The PDK used here is IHP SG13G2 with a modified .lib file: the timing, capacitance and power values were changed, while the .lef, .gds and wire RC files are unchanged. All results below are for the modified .lib, and differ from what the original PDK gives.

`src/rtl/lc3b_lsu.sv`:
```
// lc3b_lsu: one-request-at-a-time load/store engine driving a word-wide memory port,
// with byte lanes, sign-extended byte loads and single-request indirect (LDI/STI) access.
module lc3b_lsu #(
    parameter int WIDTH      = 16,
    parameter int ADDR_WIDTH = 16
) (
    input  logic                    clk,
    input  logic                    rst,
    input  logic                    req_valid,
    output logic                    req_ready,
    input  logic [2:0]              req_op,
    input  logic [ADDR_WIDTH-1:0]   req_addr,
    input  logic [WIDTH-1:0]        req_wdata,
    output logic                    resp_valid,
    output logic [WIDTH-1:0]        resp_rdata,
    output logic                    resp_err,
    output logic [ADDR_WIDTH-1:0]   mem_address,
    output logic                    mem_read,
    output logic                    mem_write,
    output logic [WIDTH/8-1:0]      mem_byte_enable,
    output logic [WIDTH-1:0]        mem_wdata,
    input  logic [WIDTH-1:0]        mem_rdata,
    input  logic                    mem_resp
);
    localparam int LANES = WIDTH / 8;
    localparam int BSEL  = $clog2(LANES);
    localparam logic [2:0] OP_LDW = 3'b000;
    localparam logic [2:0] OP_LDB = 3'b001;
    localparam logic [2:0] OP_STW = 3'b010;
    localparam logic [2:0] OP_STB = 3'b011;
    localparam logic [2:0] OP_LDI = 3'b100;
    localparam logic [2:0] OP_STI = 3'b101;
    localparam logic [ADDR_WIDTH-1:0] ALIGN_MASK = ~ADDR_WIDTH'(LANES - 1);

    typedef enum logic [1:0] {IDLE, ACCESS, PTR, DONE} state_t;

    state_t                r_state, w_next;
    logic [2:0]            r_op;
    logic [ADDR_WIDTH-1:0] r_addr, r_ptr;
    logic [BSEL-1:0]       r_lane;
    logic [WIDTH-1:0]      r_wdata, r_rdata;
    logic                  r_err;
    logic [7:0]            w_byte;
    logic                  w_indirect, w_store;

    assign w_indirect = r_op == OP_LDI || r_op == OP_STI;
    assign w_store    = r_op == OP_STW || r_op == OP_STB;
    assign w_byte     = mem_rdata[{r_lane, 3'b000} +: 8];

    always_ff @(posedge clk) begin
        if (rst) r_state <= IDLE;
        else     r_state <= w_next;
    end

    always_ff @(posedge clk) begin
        if (r_state == IDLE && req_valid) begin
            r_op    <= req_op;
            r_addr  <= req_addr;
            r_lane  <= req_addr[BSEL-1:0];
            r_wdata <= req_wdata;
            r_err   <= req_op[2:1] == 2'b11;
            r_rdata <= '0;
        end
        // First-phase result: pointer for indirect ops, final data otherwise
        if (r_state == ACCESS && mem_resp) begin
            r_ptr   <= ADDR_WIDTH'(mem_rdata);
            r_rdata <= r_op == OP_LDW ? mem_rdata :
                       r_op == OP_LDB ? {{(WIDTH-8){w_byte[7]}}, w_byte} : '0;
        end
        if (r_state == PTR && mem_resp) r_rdata <= r_op == OP_LDI ? mem_rdata : '0;
    end

    always_comb begin
        w_next          = r_state;
        req_ready       = 1'b0;
        resp_valid      = 1'b0;
        resp_rdata      = '0;
        resp_err        = 1'b0;
        mem_address     = '0;
        mem_read        = 1'b0;
        mem_write       = 1'b0;
        mem_byte_enable = '0;
        mem_wdata       = '0;
        case (r_state)
            IDLE: begin
                req_ready = 1'b1;
                if (req_valid) w_next = req_op[2:1] == 2'b11 ? DONE : ACCESS;
            end
            ACCESS: begin
                mem_address     = r_addr & ALIGN_MASK;
                mem_read        = !w_store;
                mem_write       = w_store;
                mem_byte_enable = r_op == OP_STW ? {LANES{1'b1}} :
                                  r_op == OP_STB ? LANES'(1) << r_lane : '0;
                mem_wdata       = r_op == OP_STB ? {LANES{r_wdata[7:0]}} :
                                  r_op == OP_STW ? r_wdata : '0;
                if (mem_resp) w_next = w_indirect ? PTR : DONE;
            end
            PTR: begin
                mem_address     = r_ptr & ALIGN_MASK;
                mem_read        = r_op == OP_LDI;
                mem_write       = r_op == OP_STI;
                mem_byte_enable = r_op == OP_STI ? {LANES{1'b1}} : '0;
                mem_wdata       = r_op == OP_STI ? r_wdata : '0;
                if (mem_resp) w_next = DONE;
            end
            DONE: begin
                resp_valid = 1'b1;
                resp_rdata = r_rdata;
                resp_err   = r_err;
                w_next     = IDLE;
            end
            default: w_next = IDLE;
        endcase
    end
endmodule

```
`config.mk`:
```
export PLATFORM = ihp-sg13g2
export DESIGN_NAME = lc3b_lsu
export DESIGN_NICKNAME = d
export VERILOG_FILES = /design/src/rtl/lc3b_lsu.sv
export SDC_FILE = /design/constraint.sdc
export NUM_CORES = 1
export LEC_CHECK = 0
export BUFFER_PORTS_ARGS = -buffer_cell sg13g2_buf_2
export CORE_MARGIN = 18
export CORE_UTILIZATION = 45
export CTS_CLUSTER_DIAMETER = 30
export DETAILED_ROUTE_END_ITERATION = 7
export LIB_FILES = /design/modified/sg13g2_stdcell_typ_1p20V_25C.lib
export PLACE_DENSITY = 0.79
export SETUP_SLACK_MARGIN = 0.05
export SKIP_CTS_REPAIR_TIMING = 1
export SLEW_MARGIN = 20
export SYNTH_ARGS = -nofsm -noshare
export SYNTH_HDL_FRONTEND = slang
export SYNTH_SLANG_ARGS = --single-unit
```
`constraint.sdc`:
```
create_clock -name clk -period 1.6 [get_ports clk]
set_input_delay 0.08 -clock clk [delete_from_list [all_inputs] [get_ports clk]]
set_output_delay 0.08 -clock clk [all_outputs]
set_load 0.02 [all_outputs]
```
`ihp-sg13g2_excerpts/config.mk`:
```
# Some lines of ihp-sg13g2/config.mk
# The design's config.mk overrides what is set with ?=.
export DONT_USE_CELLS += \
sg13g2_lgcp_1 \
sg13g2_sighold \
sg13g2_slgcp_1 \
sg13g2_dfrbp_2
export IO_PLACER_V ?= Metal2
export IO_PLACER_H ?= Metal3
export CORE_MARGIN ?= 17.5
export PLACE_DENSITY ?= 0.65
export MIN_ROUTING_LAYER    ?= Metal2
export MAX_ROUTING_LAYER    ?= Metal5
```
`ihp-sg13g2_excerpts/tech.lef`:
```
# Some lines of ihp-sg13g2/lef/sg13g2_tech.lef
LAYER Metal1
  TYPE ROUTING ;
  DIRECTION HORIZONTAL ;
  PITCH 0.42 ;
  WIDTH 0.16 ;
END Metal1
LAYER Metal2
  TYPE ROUTING ;
  DIRECTION VERTICAL ;
  PITCH 0.48 ;
  WIDTH 0.20 ;
END Metal2
LAYER Metal3
  TYPE ROUTING ;
  DIRECTION HORIZONTAL ;
  PITCH 0.42 ;
  WIDTH 0.20 ;
END Metal3
LAYER Metal4
  TYPE ROUTING ;
  DIRECTION VERTICAL ;
  PITCH 0.48 ;
  WIDTH 0.20 ;
END Metal4
LAYER Metal5
  TYPE ROUTING ;
  DIRECTION HORIZONTAL ;
  PITCH 0.42 ;
  WIDTH 0.20 ;
END Metal5
# Some lines of ihp-sg13g2/lef/sg13g2_stdcell.lef
SITE CoreSite
  CLASS CORE ;
  SIZE 0.48 BY 3.78 ;
END CoreSite
```
`ihp-sg13g2_excerpts/setRC.tcl`:
```
# Some lines of ihp-sg13g2/setRC.tcl
# kohm/um and pF/um, for estimates until the routed wires are extracted.
set_layer_rc -layer Metal2 -resistance 2.53519E-03 -capacitance 1.69121E-04
set_layer_rc -layer Metal3 -resistance 1.54329E-03 -capacitance 1.82832E-04
set_layer_rc -layer Metal4 -resistance 6.31424E-04 -capacitance 1.66454E-04
set_layer_rc -layer Metal5 -resistance 6.84051E-04 -capacitance 8.57431E-05
set_wire_rc -signal -resistance 2.07259E-03 -capacitance 1.73072E-04
set_wire_rc -clock -resistance 2.48603E-03 -capacitance 1.44812E-04
```
`ihp-sg13g2_excerpts/modified/cells.lib`:
```
/* modified .lib (not the original values) */
/* Excerpt of the modified library that the flow read. Cells: for some kinds of gate, the type with
   the most instances after synthesis of the first run. It also covers part of the worst setup path
   after layout of the first run. Delay tables are given for some arcs of that path, cut to the rows
   and columns near its slews and loads. Further tables are examples, with their first few index
   points only. Other cells, attributes and tables are omitted. */
/* /design/modified/sg13g2_stdcell_typ_1p20V_25C.lib (modified) */
library (sg13g2_stdcell_typ_1p20V_25C) {
  delay_model : table_lookup;
  capacitive_load_unit (1,pf);
  leakage_power_unit : "1pW";
  time_unit : "1ns";
  voltage_unit : "1V";
  input_threshold_pct_fall : 50;
  input_threshold_pct_rise : 50;
  nom_voltage : 1.2;
  output_threshold_pct_fall : 50;
  output_threshold_pct_rise : 50;
  slew_lower_threshold_pct_fall : 20;
  slew_lower_threshold_pct_rise : 20;
  slew_upper_threshold_pct_fall : 80;
  slew_upper_threshold_pct_rise : 80;
  power_lut_template (POWER_7x7ds1) {
    variable_1 : input_transition_time;
    variable_2 : total_output_net_capacitance;
  }
  lu_table_template (TIMING_DELAY_7x7ds1) {
    variable_1 : input_net_transition;
    variable_2 : total_output_net_capacitance;
  }
  power_lut_template (passive_POWER_7x1ds1) {
    variable_1 : input_transition_time;
  }
  cell (sg13g2_a22oi_1) {
    area : 10.8486;
    cell_leakage_power : 187.468;
    pin (Y) {
      direction : "output";
      function : "!((A1*A2)+(B1*B2))";
      timing () {
        related_pin : "A1";
        timing_sense : negative_unate;
        timing_type : combinational;
        cell_rise (TIMING_DELAY_7x7ds1) {
          index_1 ("0.0186, 0.0966");
          index_2 ("0.001, 0.0234");
          values ( \
            "0.0762462, 0.261625", \
            "0.115659, 0.308587" \
          );
        }
      }
      internal_power () {
        related_pin : "B2";
        rise_power (POWER_7x7ds1) {
          index_1 ("0.0186, 0.0966");
          index_2 ("0.001, 0.0234, 0.039");
          values ( \
            "0.00301416, 0.00329878, 0.00328504", \
            "0.00270571, 0.0030354, 0.00310577" \
          );
        }
      }
    }
    pin (A1) {
      direction : "input";
      capacitance : 0.00214149;
      rise_capacitance : 0.00212559;
      fall_capacitance : 0.00215739;
    }
    pin (A2) {
      direction : "input";
      capacitance : 0.00213603;
      rise_capacitance : 0.00217147;
      fall_capacitance : 0.00210059;
    }
    pin (B1) {
      direction : "input";
      capacitance : 0.00209613;
      rise_capacitance : 0.00219078;
      fall_capacitance : 0.00200148;
    }
    pin (B2) {
      direction : "input";
      capacitance : 0.00208062;
      rise_capacitance : 0.00212437;
      fall_capacitance : 0.00203688;
    }
  }
  cell (sg13g2_and2_1) {
    area : 9.072;
    cell_leakage_power : 221.552;
    pin (X) {
      direction : "output";
      function : "(A*B)";
    }
    pin (A) {
      direction : "input";
      capacitance : 0.00188149;
      rise_capacitance : 0.00188283;
      fall_capacitance : 0.00188015;
    }
    pin (B) {
      direction : "input";
      capacitance : 0.00187673;
      rise_capacitance : 0.00191623;
      fall_capacitance : 0.00183723;
    }
  }
  cell (sg13g2_and2_2) {
    area : 10.8864;
    pin (X) {
      direction : "output";
      function : "(A*B)";
      timing () {
        related_pin : "B";
        timing_sense : positive_unate;
        timing_type : combinational;
        cell_fall (TIMING_DELAY_7x7ds1) {
          index_1 ("0.174, 0.3294");
          index_2 ("0.001, 0.0468");
          values ( \
            "0.214766, 0.316803", \
            "0.277795, 0.386143" \
          );
        }
      }
    }
    pin (A) {
      direction : "input";
      capacitance : 0.00187859;
      rise_capacitance : 0.00188155;
      fall_capacitance : 0.00187563;
    }
    pin (B) {
      direction : "input";
      capacitance : 0.00188938;
      rise_capacitance : 0.00193244;
      fall_capacitance : 0.00184632;
    }
  }
  cell (sg13g2_buf_1) {
    area : 7.2576;
    cell_leakage_power : 126.865;
    pin (X) {
      direction : "output";
      function : "A";
    }
    pin (A) {
      direction : "input";
      capacitance : 0.00219549;
      rise_capacitance : 0.00222395;
      fall_capacitance : 0.00216703;
    }
  }
  cell (sg13g2_buf_2) {
    area : 9.072;
    pin (X) {
      direction : "output";
      function : "A";
      timing () {
        related_pin : "A";
        timing_sense : positive_unate;
        timing_type : combinational;
        cell_rise (TIMING_DELAY_7x7ds1) {
          index_1 ("0.0186, 0.0966, 0.174");
          index_2 ("0.001, 0.0468, 0.078");
          values ( \
            "0.0801777, 0.180469, 0.243053", \
            "0.133717, 0.235554, 0.298069", \
            "0.168358, 0.272313, 0.334925" \
          );
        }
      }
    }
    pin (A) {
      direction : "input";
      capacitance : 0.00254068;
      rise_capacitance : 0.00258311;
      fall_capacitance : 0.00249825;
    }
  }
  cell (sg13g2_dfrbpq_1) {
    area : 48.9888;
    cell_leakage_power : 832.141;
    pin (Q) {
      direction : "output";
      function : "IQ";
    }
    pin (CLK) {
      direction : "input";
      capacitance : 0.00282507;
      rise_capacitance : 0.00302874;
      fall_capacitance : 0.00258746;
      internal_power () {
        rise_power (passive_POWER_7x1ds1) {
          index_1 ("0.0186, 0.0966");
          values ( \
            "0.00894791, 0.00863501" \
          );
        }
      }
    }
    pin (D) {
      direction : "input";
      capacitance : 0.00144801;
      rise_capacitance : 0.00143772;
      fall_capacitance : 0.00145831;
    }
    pin (RESET_B) {
      direction : "input";
      capacitance : 0.00518839;
      rise_capacitance : 0.00519852;
      fall_capacitance : 0.00517995;
    }
    ff (IQ,IQN) {
      clear : "RESET_B'";
      clocked_on : "CLK";
      next_state : "D";
    }
  }
  cell (sg13g2_dfrbpq_2) {
    area : 50.8032;
    pin (Q) {
      direction : "output";
      function : "IQ";
      timing () {
        related_pin : "CLK";
        timing_sense : non_unate;
        timing_type : rising_edge;
        cell_rise (TIMING_DELAY_7x7ds1) {
          index_1 ("0.0186, 0.0966");
          index_2 ("0.001, 0.0468");
          values ( \
            "0.164129, 0.23446", \
            "0.200927, 0.271249" \
          );
        }
      }
    }
    pin (CLK) {
      direction : "input";
      capacitance : 0.00283464;
      rise_capacitance : 0.00303865;
      fall_capacitance : 0.00259662;
    }
    pin (D) {
      direction : "input";
      capacitance : 0.00145175;
      rise_capacitance : 0.0014416;
      fall_capacitance : 0.0014619;
    }
    pin (RESET_B) {
      direction : "input";
      capacitance : 0.00523333;
      rise_capacitance : 0.0052439;
      fall_capacitance : 0.00522453;
    }
    ff (IQ,IQN) {
      clear : "RESET_B'";
      clocked_on : "CLK";
      next_state : "D";
    }
  }
  cell (sg13g2_inv_1) {
    area : 5.4432;
    cell_leakage_power : 123.486;
    pin (Y) {
      direction : "output";
      function : "!(A)";
      timing () {
        related_pin : "A";
        timing_sense : negative_unate;
        timing_type : combinational;
        cell_rise (TIMING_DELAY_7x7ds1) {
          index_1 ("0.0186, 0.0966");
          index_2 ("0.001, 0.0234, 0.039");
          values ( \
            "0.0312583, 0.129043, 0.194768", \
            "0.0605468, 0.193616, 0.26196" \
          );
        }
      }
    }
    pin (A) {
      direction : "input";
      capacitance : 0.00260938;
      rise_capacitance : 0.00265647;
      fall_capacitance : 0.0025623;
    }
  }
  cell (sg13g2_mux2_1) {
    area : 18.144;
    cell_leakage_power : 357.192;
    pin (X) {
      direction : "output";
      function : "(!S*A0)+(S*A1)";
      timing () {
        related_pin : "A0";
        timing_sense : positive_unate;
        timing_type : combinational;
        cell_rise (TIMING_DELAY_7x7ds1) {
          index_1 ("0.0186, 0.0966");
          index_2 ("0.001, 0.0234");
          values ( \
            "0.0730967, 0.138437", \
            "0.105955, 0.171603" \
          );
        }
      }
      internal_power () {
        related_pin : "S";
        rise_power (POWER_7x7ds1) {
          index_1 ("0.0186, 0.0966");
          index_2 ("0.001, 0.0234");
          values ( \
            "0.011346, 0.0118217", \
            "0.0112318, 0.0116834" \
          );
        }
      }
    }
    pin (A0) {
      direction : "input";
      capacitance : 0.00289177;
      rise_capacitance : 0.00293593;
      fall_capacitance : 0.0028476;
    }
    pin (A1) {
      direction : "input";
      capacitance : 0.00299999;
      rise_capacitance : 0.00304398;
      fall_capacitance : 0.00295601;
    }
    pin (S) {
      direction : "input";
      capacitance : 0.00525232;
      rise_capacitance : 0.00530045;
      fall_capacitance : 0.00520419;
    }
  }
  cell (sg13g2_nand2_1) {
    area : 7.2576;
    cell_leakage_power : 95.8698;
    pin (Y) {
      direction : "output";
      function : "!(A*B)";
    }
    pin (A) {
      direction : "input";
      capacitance : 0.00259734;
      rise_capacitance : 0.00263488;
      fall_capacitance : 0.0025598;
    }
    pin (B) {
      direction : "input";
      capacitance : 0.00268031;
      rise_capacitance : 0.00278643;
      fall_capacitance : 0.00257418;
    }
  }
  cell (sg13g2_nand3_1) {
    area : 9.072;
    pin (Y) {
      direction : "output";
      function : "!(A*B*C)";
      timing () {
        related_pin : "A";
        timing_sense : negative_unate;
        timing_type : combinational;
        cell_fall (TIMING_DELAY_7x7ds1) {
          index_1 ("0.0186, 0.0966, 0.174");
          index_2 ("0.001, 0.0234");
          values ( \
            "0.0518369, 0.212687", \
            "0.0819163, 0.256156", \
            "0.101047, 0.297748" \
          );
        }
      }
    }
    pin (A) {
      direction : "input";
      capacitance : 0.00259179;
      rise_capacitance : 0.00262417;
      fall_capacitance : 0.00255942;
    }
    pin (B) {
      direction : "input";
      capacitance : 0.00270854;
      rise_capacitance : 0.00280342;
      fall_capacitance : 0.00261366;
    }
    pin (C) {
      direction : "input";
      capacitance : 0.00268125;
      rise_capacitance : 0.00279023;
      fall_capacitance : 0.00257228;
    }
  }
  cell (sg13g2_nor2b_1) {
    area : 9.072;
    cell_leakage_power : 158.915;
    pin (Y) {
      direction : "output";
      function : "!(A+!B_N)";
    }
    pin (A) {
      direction : "input";
      capacitance : 0.00257266;
      rise_capacitance : 0.00263769;
      fall_capacitance : 0.00250763;
    }
    pin (B_N) {
      direction : "input";
      capacitance : 0.00199402;
      rise_capacitance : 0.00202059;
      fall_capacitance : 0.00196745;
    }
  }
  cell (sg13g2_nor2b_2) {
    area : 12.7008;
    pin (Y) {
      direction : "output";
      function : "!(A+!B_N)";
      timing () {
        related_pin : "B_N";
        timing_sense : positive_unate;
        timing_type : combinational;
        cell_rise (TIMING_DELAY_7x7ds1) {
          index_1 ("0.0186, 0.0966, 0.174");
          index_2 ("0.001, 0.0468");
          values ( \
            "0.113908, 0.310274", \
            "0.169047, 0.365584", \
            "0.205654, 0.403341" \
          );
        }
      }
    }
    pin (A) {
      direction : "input";
      capacitance : 0.00499105;
      rise_capacitance : 0.00512862;
      fall_capacitance : 0.00485349;
    }
    pin (B_N) {
      direction : "input";
      capacitance : 0.00235881;
      rise_capacitance : 0.00239802;
      fall_capacitance : 0.00231961;
    }
  }
  cell (sg13g2_o21ai_1) {
    area : 9.072;
    cell_leakage_power : 230.485;
    pin (Y) {
      direction : "output";
      function : "!((A1+A2)*B1)";
      timing () {
        related_pin : "A1";
        timing_sense : negative_unate;
        timing_type : combinational;
        cell_rise (TIMING_DELAY_7x7ds1) {
          index_1 ("0.0966, 0.174, 0.3294");
          index_2 ("0.001, 0.0234, 0.039");
          values ( \
            "0.108697, 0.291876, 0.414586", \
            "0.129828, 0.323492, 0.446651", \
            "0.159805, 0.381354, 0.509684" \
          );
        }
      }
    }
    pin (A1) {
      direction : "input";
      capacitance : 0.00279839;
      rise_capacitance : 0.00287527;
      fall_capacitance : 0.0027215;
    }
    pin (A2) {
      direction : "input";
      capacitance : 0.0027727;
      rise_capacitance : 0.00292786;
      fall_capacitance : 0.00261754;
    }
    pin (B1) {
      direction : "input";
      capacitance : 0.00266399;
      rise_capacitance : 0.00273868;
      fall_capacitance : 0.0025893;
    }
  }
  cell (sg13g2_tiehi) {
    area : 7.2576;
    cell_leakage_power : 108.584;
    pin (L_HI) {
      direction : "output";
      function : "1";
    }
  }
}
```
(results with the modified .lib)
Word-level counts from Yosys, hierarchy flattened
Cells that the tools add are included.

Add/sub/neg operators: 0. Multiply operators: 0. Div/mod/pow operators: 0. Magnitude comparators: 0. Eq/ne operators: 12. Shift operators: 2. Multiplexer cells: 27. Bitwise logic cells: 0. Reductions and logical operators: 10.

Operator list (count): 16-bit 2-to-1 mux (10); 16-bit case mux with 2 select lines (2); 16-bit by 5-bit indexed part select with 8-bit output (1); 2-bit 2-to-1 mux (7); 2-bit case mux with 4 select lines (1); 2-bit == test, second input constant (3); 3-bit by 2-bit == test with 1-bit output, second input constant (2); 3-bit == test, second input constant (2); 2-bit != test, second input constant (3); 1-bit 2-to-1 mux (4); 1-bit case mux with 2 select lines (2); 2-bit case mux with 2 select lines (1); 3-bit by 1-bit == test with 1-bit output, second input constant (1); 1-bit logical AND (3); 3-bit zero test (1); 3-bit AND reduction (1); 3-bit nonzero test (1); 2-bit by 1-bit == test with 1-bit output, second input constant (1); 2-bit zero test (1); 1-bit logical OR (2); 1-bit by 1-bit << shifter with 2-bit output, first input constant (1); 1-bit zero test (1).

Register bits: 71. Bits in latches: 0. Memory bits (writable): 0. Memory bits (read-only): 0. Input port bits: 55. Output and inout bits: 55. Memories: 0.

Depth between registers and ports, before layout
Gate-level depths: netlist of the first run.

Depth in word-level cells: 5. Mapped depth: 7.

Worst setup path before layout of the first run
OpenSTA, ideal clock, no wires.

Kind: flip-flop to flip-flop. From: reg r_state[1]. To: reg r_op[2]. Data arrival time: 1.312 ns. Setup slack: 0.172 ns. Cell stages (with the launch flop): 7. Path buffers: 3. Cell sequence: dfrbpq_1 buf_8 nor2_1 nand2_1 buf_2 buf_1 mux2_1.

Longest elaborated chain between the ends: 2.

RTL lines: from (decl) (line 37) `state_t r_state, w_next;`; from (signal assigned) (line 52) `else r_state <= w_next;`; 2-bit zero test (line 56) `if (r_state == IDLE && req_valid) begin`; 1-bit logical AND (line 56); to (signal assigned) (line 57) `r_op <= req_op;`; to (decl) (line 38) `logic [2:0] r_op;`.

No other way between the ends. A chain may end at the register's enable or synchronous reset.

Final worst setup path of the first run
From: reg r_state[1]. To: out mem_wdata[13].

Longest elaborated chain between the ends: 2. Elaborated cells on any way between the ends: 3. Classes of those cells: eq/ne: 2; mux: 1.

RTL lines: 2-bit == test / 2-bit by 1-bit == test with 1-bit output (equally long branches) (line 84) `case (r_state)`; 16-bit case mux with 2 select lines (*) (line 84); to (decl) (line 21) `output logic [WIDTH-1:0] mem_wdata,`.

Every way passes the cells marked *; elsewhere a longest branch is shown, timed or not.

Use of the excerpt's cells after synthesis of the first run
Cells by type: dfrbpq_1 (count 69, total area 3380.2 µm²); mux2_1 (count 52, total area 943.5 µm²); inv_1 (count 41, total area 223.2 µm²); a22oi_1 (count 32, total area 347.2 µm²); and2_1 (count 29, total area 263.1 µm²); o21ai_1 (count 28, total area 254.0 µm²); buf_1 (count 13, total area 94.3 µm²); nand2_1 (count 13, total area 94.3 µm²); nor2b_1 (count 4, total area 36.3 µm²); buf_2 (count 3, total area 27.2 µm²); nand3_1 (count 3, total area 27.2 µm²); nor2b_2 (count 2, total area 25.4 µm²); tiehi (count 1, total area 7.3 µm²); types not in the excerpt (13) (count 30, total area 372.0 µm²); total (count 320, total area 6095.2 µm²).

Slew, load and delay along the final worst setup path of the first run
Extracted parasitics: loads include the wires, and delays are computed at the effective capacitance, not at the whole load.

Kind: flip-flop to output port. Launch clock arrival: 0.4957 ns.

Arcs: dfrbpq_2 (pins CLK to Q, edges rise to rise, input wire delay 0.0000 ns, input slew 0.0523 ns, load capacitance 0.0192 pF, cell delay 0.2078 ns); nor2b_2 (pins B_N to Y, edges rise to rise, input wire delay 0.0001 ns, input slew 0.0502 ns, load capacitance 0.0163 pF, cell delay 0.2018 ns); nand3_1 (pins A to Y, edges rise to fall, input wire delay 0.0002 ns, input slew 0.1224 ns, load capacitance 0.0199 pF, cell delay 0.2417 ns); and2_2 (pins B to X, edges fall to fall, input wire delay 0.0002 ns, input slew 0.2270 ns, load capacitance 0.0380 pF, cell delay 0.3196 ns); o21ai_1 (pins A1 to Y, edges fall to rise, input wire delay 0.0006 ns, input slew 0.1168 ns, load capacitance 0.0070 pF, cell delay 0.1644 ns); buf_2 (pins A to X, edges rise to rise, input wire delay 0.0001 ns, input slew 0.1236 ns, load capacitance 0.0239 pF, cell delay 0.1968 ns).

Data arrival time: 1.8294 ns. Data required time: 1.5200 ns. Setup slack: -0.3094 ns.

(results with the modified .lib)
==> results of run 1 <==
[final cells by class]
type                       count  area [um^2]  share of cell area (%)
clock inverter                11         59.9                   0.616
sequential                    69         3390                    34.8
multi-input combinational    188         2360                    24.3
clock buffer                  17          392                    4.03
timing repair buffer         216         2780                    28.6
inverter                      41          234                    2.41
tie                           70          508                    5.23
[final timing paths]
path                                               from                      end  slack (ns)  depth (start not counted)
worst min-delay path                                rst  r_state[1]$_SDFFE_PP0P_        0.28                          3
worst max register to register  r_state[1]$_SDFFE_PP0P_     r_rdata[2]$_DFFE_PP_       -0.01                          9
worst min register to register     r_addr[12]$_DFFE_PP_     r_addr[12]$_DFFE_PP_        0.31                          1
worst max-delay path            r_state[1]$_SDFFE_PP0P_            mem_wdata[13]       -0.31                          5
[power breakdown]
part,switching (mW),internal [mW]
clock network,0.486,0.975
registers,0.174,2.34
logic,0.484,0.790
total,1.14,4.11
[stage by stage]
step / utilization (%) / cells / setup TNS [ns]
after floorplan: - / 388 / 0
after detailed placement: 57.8 / 506 / 0
after CTS: 61.2 / 534 / -13.68
after global routing: 74.1 / 612 / -16.68
final: 74.1 / 612 / -9.23
after global placement: 57.8 / 506 / 0
[layer usage]
metal   global-route usage [%]  vias up  part of all wire (%)
Metal3                    12.1      107                    39
Metal4                       0        0                   4.9
Metal2                    20.7     1498                    56
Metal5                       0        -                     0
Metal1                       -     1651                     -
[flip-flops by register name (all words and copies together) (netlist names)]
register,cells
r_err,1
r_rdata,16
r_op,3
r_addr,16
r_ptr,15
r_wdata,16
r_state,2
[worst max-delay path: stages (launching register included)]
cell      delay, ns
dfrbpq_2       0.21
nor2b_2        0.20
nand3_1        0.24
and2_2         0.32
o21ai_1        0.16
buf_2          0.20
[synth_stat cells (4+ instances only)]
master,number
a21oi_1,10
a22oi_1,32
and2_1,29
buf_1,13
dfrbpq_1,69
inv_1,41
mux2_1,52
nand2_1,13
nor2b_1,4
o21ai_1,28
[logic make-up after synthesis]
logic type	after synthesis	share of synthesized area [%]
AO/OA/AOI/OAI	71	11.6
flip-flops	69	55.5
AND/OR/NAND/NOR	65	10.2
buffers and inverters	61	7.05
multiplexers	52	15.5
other	2	0.238
==> flow_metrics.tcl, run 1 <==
set metrics [dict create \
    status "complete, but fails checks" \
    failed_checks "fanout limit, setup timing" \
    power.total_mw 5.26 \
    final_cell_mix "101 x buf_2, 69 x tiehi, 66 x dfrbpq_1, 54 x dlygate4sd3_1, 52 x mux2_1" \
    dr.pass1.iters 4 \
    yosysTopAreaCell "dfrbpq_1" \
    worst_slack_ns -0.309 \
    grt_overflow 0 \
    fin_area_um2 9720 \
    finalNetCount 658 \
    setup_viol 53 \
    metal3_length_um 6250 \
    wl_metal2_um 8870 \
    port_buffers 108 \
    tap_cells 0 \
    die_w_um 152 \
    start_kind "register" \
    dieArea_um2 23200 \
    cp.required_ns 1.52 \
    critPathKind "reg2out" \
    routedWlPerCell_um 26.0 \
    cts_sinks 69 \
    dominantRegCellSynth "dfrbpq_1" \
    wl_metal4_um 787 \
    num_rows 30 \
    worstPathArrival_ns 1.83 \
    finalCritPeriodShare_pct 119 \
    leakage_nw 505 \
    num_io_pins 110 \
    rsz0062_at_grt "true" \
    layout-drive-gt1-share_pct 31.2 \
    synth_area_um2 6100 \
    cts_root_buffer "buf_4" \
    yosysTopAreaCellShare_pct 55.5 \
    ant_nets 0 \
    n_fill_cell 534 \
    crit_path_max_fanout 8 \
    tightest_slew_ns 0.353 \
    synth.avg_cell_area_um2 19.1 \
    powerDensity_nw_per_um2 541 \
    numCtsBuffers 17 \
    fp.coreArea_um2 13100 \
    dp_hpwl_um 10700 \
    n_antenna_cell 0 \
    fin_hold_ws_ns 0.285 \
    syn2layout_area_growth_pct 59.5 \
    placed_cell_area_um2 7580 \
    grt_pass1_vias 2976 \
    via_count 3256 \
    clock_latency_ns 0.50 \
    ys_ff_latch 69 \
    pre_cts_ws_ns 0.0340 \
    grt_pass1_wl_um 20500 \
    cp-end-kind "output pin" \
    syn-instance-count 320 \
    routed_via_density 5.32 \
    cts_htree_levels 4 \
    synth.yosys.seq_area_share_pct 55.5 \
    grt_max_degree 17 \
    clk_pin_slew_worst_paths_ns 0.05 \
    fmax_ghz 0.524 \
    drc 0 \
    cts_tree "built" \
    hold_viol 0 \
    cap_violations 0 \
    vdd_drop_max_mv 5.44 \
    slew_violations 0 \
    period_needed_ns 1.91 \
    die_h_um 152 \
    drtIter0Drc 193 \
    yosys_warnings 1 \
    layout_commonest_cell "buf_2" \
    wirelength_um 15900 \
    grt.total_usage_pct 7.92 \
    clockBufferDepth 2 \
    antenna_found_initial 0 \
    min-delay-path-class "in2reg" \
    drv_fanout 1 \
    skew_ns 0.00662 \
    synthTopCellsByArea "dfrbpq_1 55%, mux2_1 15%, a22oi_1 5.7%" \
    gp_congestion 0.541 \
    ys_types 26 \
    initial_core_util_pct 46.5 \
    maxSlewHeadroom_pct 85.9 \
]
No activity file was read; power rests on OpenSTA's default activity.
==> inputs of run 2 (changes only) <==
- clock period: 1.6 -> 2.2 ns (I/O delays scaled with it)
(results with the modified .lib)
==> run 2 against run 1 <==
The flow finishes with violations (fanout limit). Total power fell by 31%. Final area fell by 8.3%. Count of clock-buffer cells in the layout did not move. Critical path depth did not move. Die area did not move. Setup slack improved by 0.51 ns. Sequential share of layout area rose by 3.1 points. Register-to-register slack improved by 0.39 ns. Combinational power fell by 42%. Global-route usage fell by 0.098 points. First-iteration DRC count fell by 12%. Highest routed layer is now Metal5.
==> flow_metrics.tcl, run 2 (synthesis results as in run 1) <==
set metrics [dict create \
    n_antenna_cell 0 \
    start_kind "register" \
    cp.required_ns 2.09 \
    p_sw_share_pct 21.5 \
    vdd_drop_max_mv 4.41 \
    cts_sinks 69 \
    wirelength_um 14200 \
    final_cell_mix "113 x buf_2, 69 x dfrbpq_1, 69 x tiehi, 54 x dlygate4sd3_1" \
    dr.pass1.iters 4 \
    dp_hpwl_um 10600 \
    cts_tree "built" \
    crit_path_max_fanout 8 \
    routed_via_density 5.18 \
    max_stage_delay_ns 0.30 \
    ant_nets 0 \
    rsz0062_at_grt "false" \
    hold_viol 0 \
    maxSlewHeadroom_pct 78.1 \
    setup_viol 0 \
    drtIter0Drc 169 \
    critPathKind "reg2out" \
    grt_overflow 0 \
    slew_violations 0 \
    path_delay_family "simple AND/OR/NAND/NOR gates" \
    num_io_pins 110 \
    dieArea_um2 23200 \
    cts_root_buffer "buf_4" \
    grt_pass1_wl_um 20200 \
    via_count 3030 \
    leakage_nw 554 \
    fmax_ghz 0.500 \
    combPwrFrac_pct 20.1 \
    cap_violations 0 \
    cts_htree_levels 4 \
    finalCritPeriodShare_pct 90.9 \
    n_fill_cell 642 \
    grt_max_degree 17 \
    reg_top3 "r_addr x16, r_rdata x16, r_wdata x16" \
    clk_pin_slew_worst_paths_ns 0.06 \
    skew_ns 0.00579 \
    gp_congestion 0.536 \
    port_buffers 108 \
    die_h_um 152 \
    clockBufferDepth 2 \
    power_switching_mw 0.779 \
    initial_core_util_pct 46.5 \
    grt_pass1_vias 2999 \
    tns_ns 0 \
    tightest_slew_ns 0.549 \
    slowest_stage "and2_1" \
    drv_fanout 1 \
    fin_util_pct 67.9 \
    syn2layout_area_growth_pct 46.2 \
    cp-end-kind "output pin" \
    clock_latency_ns 0.50 \
    routedWlPerCell_um 24.3 \
    p_clk_share_pct 29.5 \
    layout-drive-gt1-share_pct 23.8 \
    failed_checks "fanout limit" \
    path_cells "nor2b_2 -> nand3_1 -> and2_1 -> o21ai_1 -> buf_2" \
    fp.coreArea_um2 13100 \
    drc 0 \
    crit_buf_inv 1 \
    seqPwrFrac_pct 50.3 \
    tap_cells 0 \
    powerDensity_nw_per_um2 407 \
    antenna_found_initial 0 \
    numCtsBuffers 17 \
    die_w_um 152 \
    num_rows 30 \
    p_int_mw 2.85 \
    layout_commonest_cell "buf_2" \
    worstPathArrival_ns 1.89 \
    status "complete, but fails checks" \
    finalNetCount 631 \
    grt.total_usage_pct 7.83 \
    period_needed_ns 2.00 \
    min-delay-path-class "in2reg" \
]
run 2: power by group through the flow:
| stage | Clock, mW | Combinational (mW) | Sequential (mW) |
|---|---|---|---|
| 2_1_floorplan | 0 | 0.455 | 1.80 |
| 6_report | 1.07 | 0.731 | 1.83 |
| 3_5_place_dp | 0 | 0.642 | 1.85 |
| 4_1_cts | 1.08 | 0.647 | 1.83 |
| 5_1_grt | 1.14 | 0.794 | 1.86 |
| 3_3_place_gp | 0 | 0.625 | 1.83 |
run 2: final timing paths:
| path | startpoint | to | slack [ns] | cells after the start |
|---|---|---|---|---|
| worst max-delay path | r_op[2]$_DFFE_PP_ | mem_wdata[8] | 0.20 | 5 |
| worst min register to register | r_wdata[12]$_DFFE_PP_ | r_wdata[12]$_DFFE_PP_ | 0.31 | 1 |
| worst max register to register | r_state[1]$_SDFFE_PP0P_ | r_rdata[0]$_DFFE_PP_ | 0.38 | 7 |
| worst min-delay path | req_valid | r_state[1]$_SDFFE_PP0P_ | 0.08 | 4 |
run 2: per-layer routing:
layer / share of wire (%) / vias up / GRT usage (%) / wire [um]
Metal4: 3.3 / 6 / 0.334 / 473
Metal3: 41 / 78 / 12.1 / 5890
Metal1: - / 1600 / - / -
Metal2: 55 / 1346 / 19.8 / 7830
Metal5: 0.13 / - / 0 / 19
run 2: through the flow:
step	cell area (um^2)	cells	hold WS [ns]	setup WS (ns)	total power, mW
6_report	8910	585	0.0820	0.200	3.63
5_1_grt	8910	585	0.0657	0.0520	3.79
4_1_cts	7990	527	-0.235	0.0578	3.56
3_5_place_dp	7530	499	0.290	0.457	2.49
3_3_place_gp	7530	499	0.273	0.591	2.46
2_1_floorplan	6590	388	0.171	0.772	2.25
run 2: layout make-up:
class,count,area (um^2),area share [%]
clock inverters,11,59.9,0.672
clock buffers,17,392,4.40
repair buffers,189,2070,23.2
flip-flops and latches,69,3380,37.9
multi-input cells,188,2280,25.6
tie cells,70,508,5.70
inverters,41,223,2.50
run 2: worst min-delay path: stages:
cell     delay (ns)
buf_2          0.11
a21oi_1        0.12
o21ai_1        0.09
nor2b_1        0.11
